**config.mk**
```make
export PLATFORM = asap7
export DESIGN_NAME = fetch_prefetch_unit
export DESIGN_NICKNAME = d
export VERILOG_FILES = /design/src/rtl/fetch_prefetch_unit.sv
export SDC_FILE = /design/constraint.sdc
export NUM_CORES = 1
export LEC_CHECK = 0
export ABC_CLOCK_PERIOD_IN_PS = 388
export BUFFER_PORTS_ARGS = -buffer_cell BUFx2_ASAP7_75t_R
export CORE_MARGIN = 2
export CORE_UTILIZATION = 44
export CORNER = TC
export DETAILED_ROUTE_END_ITERATION = 6
export GPL_TIMING_DRIVEN = 1
export PLACE_DENSITY = 0.7
export SLEW_MARGIN = 20
export SYNTH_ARGS = -nofsm -noshare
export SYNTH_HDL_FRONTEND = slang
export SYNTH_SLANG_ARGS = --single-unit
```
**constraint.sdc**
```tcl
# times in ps, capacitances in fF
create_clock -name clk -period 388 [get_ports clk]
set_input_delay 0 -clock clk [delete_from_list [all_inputs] [get_ports clk]]
set_output_delay 0 -clock clk [all_outputs]
set_load 2 [all_outputs]
```
**src/rtl/fetch_prefetch_unit.sv**
```systemverilog
// fetch_prefetch_unit: sequential instruction fetch over req/gnt/rvalid with a
// DEPTH-entry prefetch FIFO presenting {pc, instr} to decode.
module fetch_prefetch_unit #(
    parameter int ADDR_W  = 16,
    parameter int INSTR_W = 16,
    parameter int DEPTH   = 4
) (
    input  logic               clk,
    input  logic               rst_n,
    input  logic               halt,
    input  logic               redirect_valid,
    input  logic [ADDR_W-1:0]  redirect_pc,
    output logic               im_req,
    output logic [ADDR_W-1:0]  im_addr,
    input  logic               im_gnt,
    input  logic               im_rvalid,
    input  logic [INSTR_W-1:0] im_rdata,
    output logic               id_valid,
    output logic [INSTR_W-1:0] id_instr,
    output logic [ADDR_W-1:0]  id_pc,
    input  logic               id_ready
);
    localparam int PW = $clog2(DEPTH);

    logic [ADDR_W-1:0]  fetch_pc, req_pc;
    logic               outstanding, drop;
    logic [PW:0]        count;
    logic [PW-1:0]      rd_ptr, wr_ptr;
    logic [ADDR_W-1:0]  pc_mem [DEPTH];
    logic [INSTR_W-1:0] instr_mem [DEPTH];
    logic               grant, push, pop;

    // Issuing only while nothing is outstanding and count < DEPTH keeps a slot for the response.
    assign im_req   = rst_n & ~outstanding & ~halt & ~redirect_valid & (count < (PW+1)'(DEPTH));
    assign im_addr  = fetch_pc;
    assign grant    = im_req & im_gnt;
    assign push     = im_rvalid & outstanding & ~drop & ~redirect_valid;
    assign pop      = id_valid & id_ready & ~redirect_valid;
    assign id_valid = count != '0;
    assign id_pc    = pc_mem[rd_ptr];
    assign id_instr = instr_mem[rd_ptr];

    always_ff @(posedge clk) begin
        if (!rst_n) begin
            fetch_pc    <= '0;
            req_pc      <= '0;
            outstanding <= 1'b0;
            drop        <= 1'b0;
            count       <= '0;
            rd_ptr      <= '0;
            wr_ptr      <= '0;
            for (int i = 0; i < DEPTH; i++) begin
                pc_mem[i]    <= '0;
                instr_mem[i] <= '0;
            end
        end else begin
            if (grant) begin
                req_pc      <= fetch_pc;
                outstanding <= 1'b1;
            end
            if (im_rvalid & outstanding) begin
                outstanding <= 1'b0;
                drop        <= 1'b0;
            end else if (redirect_valid & outstanding) begin
                drop <= 1'b1;
            end
            fetch_pc <= redirect_valid ? redirect_pc : grant ? fetch_pc + 1'b1 : fetch_pc;
            if (redirect_valid) begin
                count  <= '0;
                rd_ptr <= '0;
                wr_ptr <= '0;
            end else begin
                if (push) begin
                    pc_mem[wr_ptr]    <= req_pc;
                    instr_mem[wr_ptr] <= im_rdata;
                    wr_ptr            <= wr_ptr + 1'b1;
                end
                if (pop) rd_ptr <= rd_ptr + 1'b1;
                count <= count + (PW+1)'(push) - (PW+1)'(pop);
            end
        end
    end
endmodule
```
; ---- After elaboration in Yosys (flattened, before gate mapping)
; Memories as Yosys holds them, arrays and structs flattened. A register that Yosys moved wholly into a read port is not among the register bits.
; Cells that the tools add are included.
[totals]
reg_bits = 41
mem_bits_rw = 128
in_bits = 39
out_inout_bits = 50
word_cells = 54
mem_count = 2
[memory_table]
columns = memory, depth, word_bits, read_ports, rd_ports_with_merged_regs, write_ports, line_no
row1 = instr_mem, 4, 16, 1, 1, 4, 30  ; logic [INSTR_W-1:0] instr_mem [DEPTH];
row2 = pc_mem, 4, 16, 1, 1, 4, 29  ; logic [ADDR_W-1:0] pc_mem [DEPTH];
[classes]
add_sub_neg = 5
order_cmp = 1
mux = 17
bitwise_logic = 16
n_reduce_logical = 6
[op_table]
columns = operator, n
row1 = $mux 16, 4
row2 = $reduce_or 16->1, 2
row3 = $add 16x1->16 const B, 1
row4 = $mux 2, 6
row5 = $and 1x1->1, 11
row6 = $mux 1, 7
row7 = $not 1->1, 5
row8 = $add 2x1->2 const B, 2
row9 = $reduce_or 2->1, 2
row10 = $add 3x1->3, 1
row11 = $lt 3x3->1 const B, 1
row12 = $reduce_bool 3->1, 1
row13 = $sub 3x1->3, 1
row14 = $reduce_bool 2->1, 1

; ---- Logic depth before layout (Yosys ltp)
; Gate-level depths: netlist (run 1).
[logic_depth]
ltp_word = 9
ltp_mapped = 8
depth_no_buf = 8

; ---- Worst setup path after synthesis (run 1)
; Ideal clock, no wire load.
[synth_timing]
kind = reg2reg
from = reg count[1]
to = reg count[2]
setup_ps = 16.9
arrival_ps = 286.4
required_ps = 371.1
path_slack_ps = 84.7
stages_incl_launch_ff = 8
path_buffers = 0
cell_sequence = DFFHQNx1 -> NAND3x1 -> NAND2x1 -> OR3x1 -> FAx1 -> XNOR2x2 -> XNOR2x2 -> AND2x2
[synth_via]
elab_chain_len = 4
elab_cells_between_ends = 5
[synth_lines]
columns = element, line_no
row1 = "start, declared", 27  ; logic [PW:0] count;
row2 = "start signal, assigned", 79  ; count <= count + (PW+1)'(push) - (PW+1)'(pop);
row3 = $reduce_bool 3->1, 39  ; assign id_valid = count != '0;
row4 = named net id_valid, 18  ; output logic id_valid,
row5 = $and 1x1->1 (2 in a row), 38  ; assign pop = id_valid & id_ready & ~redirect_valid;
row6 = $sub 3x1->3, 79
; The timed path passes the listed nets, and every way through them passes these cells.
; A chain may end at the register's enable or synchronous reset.

==> impl_results.md, run 1 <==
* Worst EP required at 388 ps
* Maximum fanout along the worst path at 34
* LEAKAGE at 139 nW
* Most common cell after layout, fill and taps aside: BUFx2
* Post-route DRC at 0
* Sw Pwr at 0.000263 W
* Clock Skew at 7.15 ps
* CP arrival at 371 ps
* Vias in the first global route at 8206
* Mapped Cells at 914
* DRT Pass-1 Iters at 4
* Worst skew pair latency at 86 ps
* Internal power at 0.000840 W
* Top cells by area, synth: DFFHQNx1, OAI21x1, OR3x1
* Hold path start: redirect_pc[9]
* Clk pwr share at 0.445
* Syn nets at 954
* Combinational share of power at 0.069
* Die Ht at 20.3 um
* Min-delay worst type: in -> reg
* First-pass GRT wire length at 4.14 mm
* Die width at 20.3 um
* RePlAce Congestion at 0.535
* RSZ-0062 raised after global routing: false
* GRT overflow at 0
* Final ANT Viol Nets at 0
* CTS tree: built
* Root buffer selected by CTS: BUFx4
* Synth top area share at 0.425
* Max-cap violations at 0
* H-tree lvl count at 4
* Final period utilization at 0.957
* Share of cells above drive strength 1 at 0.372
* Netlist cell types at 37
* Pin count of the biggest net entering global routing at 79
* Final HPWL DP at 1.59 mm
* Sequential share of the synthesized area at 0.425
* YS warnings at 1
* Launch point of the worst reg-to-reg path: outstanding
* Die ar. at 413 um2
* Commonest cells after routing, fill and taps aside: BUFx2, DFFHQNx1, INVx1
* Total GRT Usage at 0.0757
* Initial DRC Count at 262
* Synth area leader: DFFHQNx1
* Post-synthesis adder-cell area fraction at 0.00174
* Initial core utilization at 0.453
* Post-Syn Area per Cell at 0.128 um2
* CTS clock-pin slew for the worst setup and hold paths at 19 ps
* Final Util at 0.542
* Max clock buf depth at 2
* Area of the multi-input gates at 56.2 um2
* P&R area growth vs syn at 19.7%
* Clk sinks at 171
* Setup TNS at 0 ps
* Post-CTS Resized at 0
* Pwr/cell area at 7850 nW/um2
* Largest family of logic cells by synthesized area: compound AO/OA/AOI/OAI gates
* Critical path endpoint category: output pin
* Syn Std Cell Area at 117 um2
* Fmax at 2690 MHz
* Sequential power share at 0.486
* Crit start category: flop
* Simple-gate share of the synthesized area at 0.189
* IO Pins at 89
* IR drop worst, VDD at 3.50 mV
* Slew margin rel. at 0.282
* Hold EP: im_addr[9]
* Antenna cells at 0
* Fillers at 1293
* Detail-routed via count per cell at 7.32
* Max-slew violations at 0
* Crit path time final at 371 ps
* Xor-xnor portion of the synthesized cell area at 0.0109
* Final Hold Violating Endpoints at 0
* Register area at 49.9 um2
* Routed length per instance at 2.11 um
* Final WL at 2.61 mm
* # nets final at 1146
* Num rows at 59
* Switching fraction of total power at 0.238
* #FFs+latches synth at 171
* Compound-Gate Fraction of Synth Area at 0.278
* Num CTS Buffers at 17
* R2R cell count at 7
* Worst Hold Depth at 6
* Status: complete, no violations
* Slew @ Worst Pin at 230 ps
* Port buffer count at 88
* Crit Path Class: reg -> out
* Via count at 9050
* R2R setup slack at 46 ps
* CORE AREA at 259 um2
* RR Endpoint: im_addr[6]
* # setup viols final at 0
[cell usage after synthesis]
cell type,n
OAI21x1,77
NAND2x1,61
XOR2x2,1
AND2x2,13
FAx1,1
AO22x1,12
INVx3,1
OR4x1,4
AOI21x1,3
AOI22x1,1
XNOR2x2,7
INVx2,1
BUFx3,8
OA31x2,1
OA21x2,37
AND5x2,1
OR2x2,3
BUFx2,73
OR5x1,4
AO21x1,76
OR3x1,88
INVx1,112
AO22x2,10
BUFx6f,1
OA211x2,49
AND2x4,1
OR5x2,1
DFFHQNx1,171
AO32x1,11
NAND3x1,1
AND4x2,1
AOI211x1,3
NAND2x2,1
OAI22x1,13
AND3x1,34
NOR2x1,25
AND4x1,7
[cells by family after synthesis]
logic type	after synthesis
DFF	171
AOI/OAI and AO/OA	293
buffers and inverters	196
and+or+nand+nor	245
adders and majority gates	1
xor gates and xnor gates	8
[worst max-delay path, cell delays in order, from the launching register on]
cell and delay, ps:
DFFHQNx3 113, BUFx6f 52, NAND2x1 13, OA211x2 36
AO21x1 27, BUFx2 25
[registers in the layout, summed over array words and instances, names as in the netlist, named ones only]
signal	count
rd_ptr	2
req_pc	16
pc_mem	64
instr_mem	64
wr_ptr	2
count	3
outstanding	1
im_addr	16
drop	1
[metal layers]
layer	vias up	GRT usage	wire (um)
M1	3508	-	-
M2	4899	0.178	1010
M3	585	0.149	1250
M4	58	0.0251	298
M5	0	0.0159	52
M6	0	0	0
M7	-	0	0
[power groups by stage]
stage                     combinational (W)  sequential (W)  clock (W)
after floorplan                   0.0000419        0.000551          0
after CTS                         0.0000756        0.000537   0.000494
final                             0.0000762        0.000536   0.000490
after detailed placement          0.0000531        0.000555          0
after global placement            0.0000531        0.000555          0
after global routing              0.0000799        0.000536   0.000509
[stage by stage]
step / worst slack (ps) / power (W) / cells / area (um2) / hold WS (ps)
6_report: 16.7 / 0.00110 / 1237 / 140 / 4.73
5_1_grt: 0.666 / 0.00112 / 1237 / 140 / 0.956
4_1_cts: 15.0 / 0.00111 / 1237 / 140 / 0.652
3_5_place_dp: 79.4 / 0.000608 / 1054 / 123 / 27.0
3_3_place_gp: 81.3 / 0.000608 / 1054 / 123 / 27.0
2_1_floorplan: 84.7 / 0.000593 / 914 / 117 / 6.33
[cell type report]
type / count / area share
well taps: 118 / 0.0245
inverters: 114 / 0.0358
clock buffers: 22 / 0.0339
clock inverters: 10 / 0.0147
repair buffers: 255 / 0.135
multi-input cells: 547 / 0.400
flip-flops and latches: 171 / 0.355
[timing repair]
item,4_1_cts,5_1_grt
hold buffers,151,0
setup endpoints to repair,0,0
hold endpoints to repair,94,0
setup buffers,0,0
[how the worst max path moves through the flow]
stage	start	to	slack, ps	depth (start not counted)
after floorplan	count[1]	count[2]	85	7
after global placement	outstanding	im_addr[15]	81	6
after detailed placement	outstanding	im_addr[15]	79	6
after CTS	flop	id_pc[12]	15	5
after global routing	flop	id_instr[15]	0.7	5
final	flop	id_pc[12]	17	5
(Power assumes the default switching activity.)
==> run 2: changes to the inputs <==
- REMOVE_ABC_BUFFERS: not set -> 1
==> impl_results.md, run 2 (synthesized netlist as in run 1, its figures left out) <==
* Antenna cells at 0 (unchanged)
* Critical Path Stages at 4 (-1)
* Final ANT Viol Nets at 0 (unchanged)
* Via count at 8826 (-2.5%)
* Fmax at 2680 MHz (-0.67%)
* Worst path top cell family by delay: flip-flops
* Initial DRC Count at 275 (+5.0%)
* CP arrival at 374 ps (+3 ps)
* Final period utilization at 0.963 (+0.00649)
* Min-delay worst type: in -> reg
* Slew @ Worst Pin at 158 ps (-72.1 ps)
* Num rows at 59 (unchanged)
* P&R area growth vs syn at 18.6%
* Routed length on M4 at 269 um (-9.7%)
* Worst path slowest cell: DFFHQNx3
* IO Pins at 89 (unchanged)
* Num CTS Buffers at 17 (unchanged)
* Port buffer count at 88 (unchanged)
* Pwr/cell area at 7630 nW/um2 (-2.9%)
* # nets final at 1151 (+0.44%)
* WP buf/inv at 2 (unchanged)
* Initial core utilization at 0.453 (unchanged)
* Root buffer selected by CTS: BUFx4
* DP Area at 123 um2 (+0.14%)
* Routed length per instance at 2.09 um (-1.2%)
* Post-route DRC at 0 (unchanged)
* Commonest cells after routing, fill and taps aside: BUFx2, DFFHQNx1, INVx1
* Clock Skew at 7.70 ps (+0.553 ps)
* Max incr delay on CP at 95 ps (-18 ps)
* Design Power at 0.00106 W (-3.7%)
* First-pass GRT wire length at 4.10 mm (-0.99%)
* Share of cells above drive strength 1 at 0.374 (+0.00257)
* Crit Path Class: reg -> out
* Most common cell after layout, fill and taps aside: BUFx2
* Max-cap violations at 0 (unchanged)
* Final Hold Violating Endpoints at 0 (unchanged)
* RR Endpoint: im_addr[6]
* Crit path time final at 374 ps (+2.52 ps)
* Status: complete, no violations
* Crit start category: flop
* Total GRT Usage at 0.0754 (-0.000334)
* CORE AREA at 259 um2 (unchanged)
* H-tree lvl count at 4 (unchanged)
* GRT overflow at 0 (unchanged)
* DRT Pass-1 Iters at 4 (unchanged)
* Die width at 20.3 um (unchanged)
* Max clock buf depth at 2 (unchanged)
* Die Ht at 20.3 um (unchanged)
* RePlAce Congestion at 0.533 (-0.41%)
* Worst skew pair latency at 86 ps (about the same)
* M2 wire length at 1.05 mm (+4.0%)
* Critical path endpoint category: output pin
* IR drop worst, VDD at 5.31 mV (+52%)
* Largest registers: instr_mem (64), pc_mem (64)
* Critical Path End: id_instr[0]
* Min setup slack post-route at 14.2 ps (-2.52 ps)
* Pin count of the biggest net entering global routing at 61 (-23%)
* Worst EP required at 388 ps (about the same)
* Detail-routed via count per cell at 7.12 (-2.7%)
* RSZ-0062 raised after global routing: false
* Die ar. at 413 um2 (unchanged)
* M3 Routed Length at 1.24 mm (-1.4%)
* R2R setup slack at 53 ps (+7 ps)
* Final WL at 2.59 mm (-0.96%)
* R2R cell count at 7 (unchanged)
* Final HPWL DP at 1.62 mm (+1.9%)
* CTS clock-pin slew for the worst setup and hold paths at 17 ps (-2 ps)
* Clk sinks at 171 (unchanged)
* Crit-path cells: BUFx6f, OA211x2, AO21x1, BUFx2
* Vias in the first global route at 8121 (-1.0%)
* CTS tree: built
* Slew margin rel. at 0.507 (+0.225)
* # setup viols final at 0 (unchanged)
* Finished Cell Area at 139 um2 (-0.90%)
* LEAKAGE at 139 nW (-0.28%)
* Max-slew violations at 0 (unchanged)
* Maximum fanout along the worst path at 56 (+65%)
* DP Worst Slack at 78.3 ps (-1.11 ps)
* Launch point of the worst reg-to-reg path: outstanding
[run 2: cell type report]
class | count | area [um2]
inverter | 114 | 5.04
tap | 118 | 3.44
clock buffer | 26 | 4.87
sequential | 171 | 49.9
timing repair buffer | 260 | 19.4
multi-input combinational | 547 | 56.2
clock inverter | 4 | 0.292
fill | 1288 | 120
[run 2: metrics by stage]
step           hold WS, ps  utilization  setup TNS, ps  cells
2_1_floorplan         3.09            -          -5824    832
3_3_place_gp          26.7        0.474              0   1056
3_5_place_dp          26.7        0.474              0   1056
4_1_cts               2.05        0.537              0   1240
5_1_grt               2.33        0.537              0   1240
6_report              5.63        0.537              0   1240
[run 2: how the worst min path moves through the flow]
stage	to	slack [ps]	start	cells past startpoint
floorplan	im_addr[10]	3	rst_n	1
global placement	im_addr[6]	27	redirect_pc[6]	3
detailed placement	im_addr[6]	27	redirect_pc[6]	3
CTS	im_addr[4]	2	redirect_pc[4]	6
global route	instr_mem[2][0]	2	im_rdata[0]	6
finish	instr_mem[2][7]	6	im_rdata[7]	6
[run 2: what timing repair did]
action,CTS,global route
resized for setup,0,1
setup buffers,0,0
endpoints found under the setup margin,0,2
endpoints found under the hold margin,104,0
hold buffers,154,0
[run 2: where the power goes]
part / internal [W] / total, W / leakage [nW] / switching (W)
Combinational: 0.0000388 / 0.0000769 / 93.6 / 0.0000380
Sequential: 0.000530 / 0.000538 / 37.6 / 0.00000800
Clock: 0.000258 / 0.000447 / 7.45 / 0.000189
Total: 0.000827 / 0.00106 / 139 / 0.000234
[run 2: routing by layer]
layer,share of wire,global-route usage,vias up
M1,-,-,3516
M4,0.10,0.0256,42
M3,0.48,0.152,503
M7,0,0,-
M6,0,0,0
M5,0.012,0.0107,0
M2,0.40,0.177,4765
[run 2: worst register-to-register path, stage by stage (launching register included)]
cell and delay (ps):
DFFHQNx1 63, INVx1 22, OR5x2 66, INVx3 30, NAND2x2 48, OR4x1 59
AOI21x1 13, BUFx2 23
==> run 3: changes to the inputs <==
- ABC_CLOCK_PERIOD_IN_PS: 388 -> not set
- CTS_BUF_LIST: not set -> BUFx4_ASAP7_75t_R
- RECOVER_POWER: not set -> 25
==> impl_results.md, run 3 (synthesized netlist as in run 1, its figures left out) <==
* Root buffer selected by CTS: BUFx4
* Initial core utilization at 0.453 (unchanged)
* Worst path top cell family by delay: simple AND/OR/NAND/NOR gates
* Critical Path Stages at 7 (+3)
* Via count at 8759 (-0.76%)
* Antenna cells at 0 (unchanged)
* Initial DRC Count at 284 (+3.3%)
* Vias in the first global route at 8058 (-0.78%)
* CTS Hold Bufs at 149 (-3.2%)
* Max-slew violations at 0 (unchanged)
* Die Ht at 20.3 um (unchanged)
* R2R cell count at 7 (unchanged)
* DRT Pass-1 Iters at 4 (unchanged)
* GRT overflow at 0 (unchanged)
* Crit Path Class: reg -> reg
* R2R setup slack at 14 ps (-39 ps)
* CORE AREA at 259 um2 (unchanged)
* Worst EP required at 457 ps (+69 ps)
* Most common cell after layout, fill and taps aside: BUFx2
* LEAKAGE at 134 nW (-3.7%)
* CTS tree: built
* Final WL at 2.57 mm (-0.62%)
* DP Worst Slack at 78.3 ps (unchanged)
* Clock Skew at 7.06 ps (-0.647 ps)
* Slew margin rel. at 0.264 (-0.243)
* Final ANT Viol Nets at 0 (unchanged)
* RePlAce Congestion at 0.533 (unchanged)
* Max incr delay on CP at 78 ps (-18 ps)
* Final Hold Violating Endpoints at 0 (unchanged)
* # nets final at 1147 (-0.35%)
* Num CTS Buffers at 17 (unchanged)
* Finished Cell Area at 136 um2 (-2.1%)
* P&R area growth vs syn at 16.2%
* Die ar. at 413 um2 (unchanged)
* Worst path slowest cell: NAND2x1
* Num rows at 59 (unchanged)
* Crit start category: flop
* Design Power at 0.000884 W (-17%)
* Pwr/cell area at 6490 nW/um2 (-15%)
* Worst Hold Depth at 4 (-2)
* Crit-path cells: INVx1, OR5x2, INVx3, NAND2x1, OR4x1, AOI21x1, BUFx2
* Fin Hold WS at 5.08 ps (-0.547 ps)
* Min setup slack post-route at 13.9 ps (-0.304 ps)
* Critical path endpoint category: flop
* Max clock buf depth at 2 (unchanged)
* DP Area at 123 um2 (unchanged)
* Die width at 20.3 um (unchanged)
* Crit path time final at 374 ps (+0.304 ps)
* Port buffer count at 88 (unchanged)
* Post-CTS Resized at 0 (unchanged)
* IO Pins at 89 (unchanged)
* WP buf/inv at 3 (+1)
* First-pass GRT wire length at 4.07 mm (-0.78%)
* Status: complete, no violations
* Fmax at 2670 MHz (about the same)
* Largest registers: instr_mem (64), pc_mem (64)
* Routed length per instance at 2.08 um (-0.30%)
* Worst skew pair latency at 78 ps (-9 ps)
* Total GRT Usage at 0.0747 (-0.000708)
* # Post-CTS Setup Buffers at 0 (unchanged)
* Post-route DRC at 0 (unchanged)
* Final period utilization at 0.964 (about the same)
* Clk sinks at 171 (unchanged)
* CP arrival at 443 ps (+69 ps)
* Max-cap violations at 0 (unchanged)
* Share of cells above drive strength 1 at 0.369 (-0.00492)
* Pin count of the biggest net entering global routing at 61 (unchanged)
* Commonest cells after routing, fill and taps aside: BUFx2, DFFHQNx1, INVx1
* RSZ-0062 raised after global routing: false
* H-tree lvl count at 4 (unchanged)
* CTS clock-pin slew for the worst setup and hold paths at 28 ps (+10 ps)
* # setup viols final at 0 (unchanged)
* Min-delay worst type: in -> reg
* Slew @ Worst Pin at 235 ps (+77.7 ps)
* Maximum fanout along the worst path at 27 (-52%)
* Detail-routed via count per cell at 7.09 (-0.44%)
* Final HPWL DP at 1.62 mm (unchanged)
* IR drop worst, VDD at 3.69 mV (-31%)
==> run 3: area by class of cell <==
cell class / instances / area [um2]
fill: 1301 / 123
multi-input combinational: 547 / 56.1
timing repair buffer: 256 / 19.1
sequential: 171 / 49.9
tap: 118 / 3.44
inverter: 114 / 5.03
clock inverter: 10 / 0.671
clock buffer: 20 / 2.04
==> run 3: tightest hold or removal path, stage by stage <==
cell	delay, ps
BUFx2	15
BUFx2	29
AND3x1	27
OA21x2	25
==> run 3: worst paths after layout <==
check / from / end
max: outstanding / im_addr[6]
min: im_gnt / req_pc[9]
max reg2reg: outstanding / im_addr[6]
min reg2reg: pc_mem[3][15] / pc_mem[3][15]
==> run 3: metal layers <==
metal | vias up | wire (um) | global-route usage
M1 | 3508 | - | -
M2 | 4747 | 1060 | 0.178
M3 | 471 | 1240 | 0.150
M4 | 33 | 251 | 0.0248
M5 | 0 | 28 | 0.00986
M6 | 0 | 0 | 0
M7 | - | 0 | 0
==> run 3: through the flow <==
| step | std cells | utilization | TNS, ps |
|---|---|---|---|
| finish | 1236 | 0.526 | 0 |
| global route | 1236 | 0.526 | 0 |
| CTS | 1235 | 0.527 | 0 |
| detailed placement | 1056 | 0.474 | 0 |
| global placement | 1056 | 0.474 | 0 |
| floorplan | 832 | - | -5824 |
==> run 3: report_power, final <==
part | switching [W] | internal [W]
clock network | 0.000176 | 0.000101
registers | 0.00000800 | 0.000524
logic | 0.0000375 | 0.0000383
total | 0.000221 | 0.000663
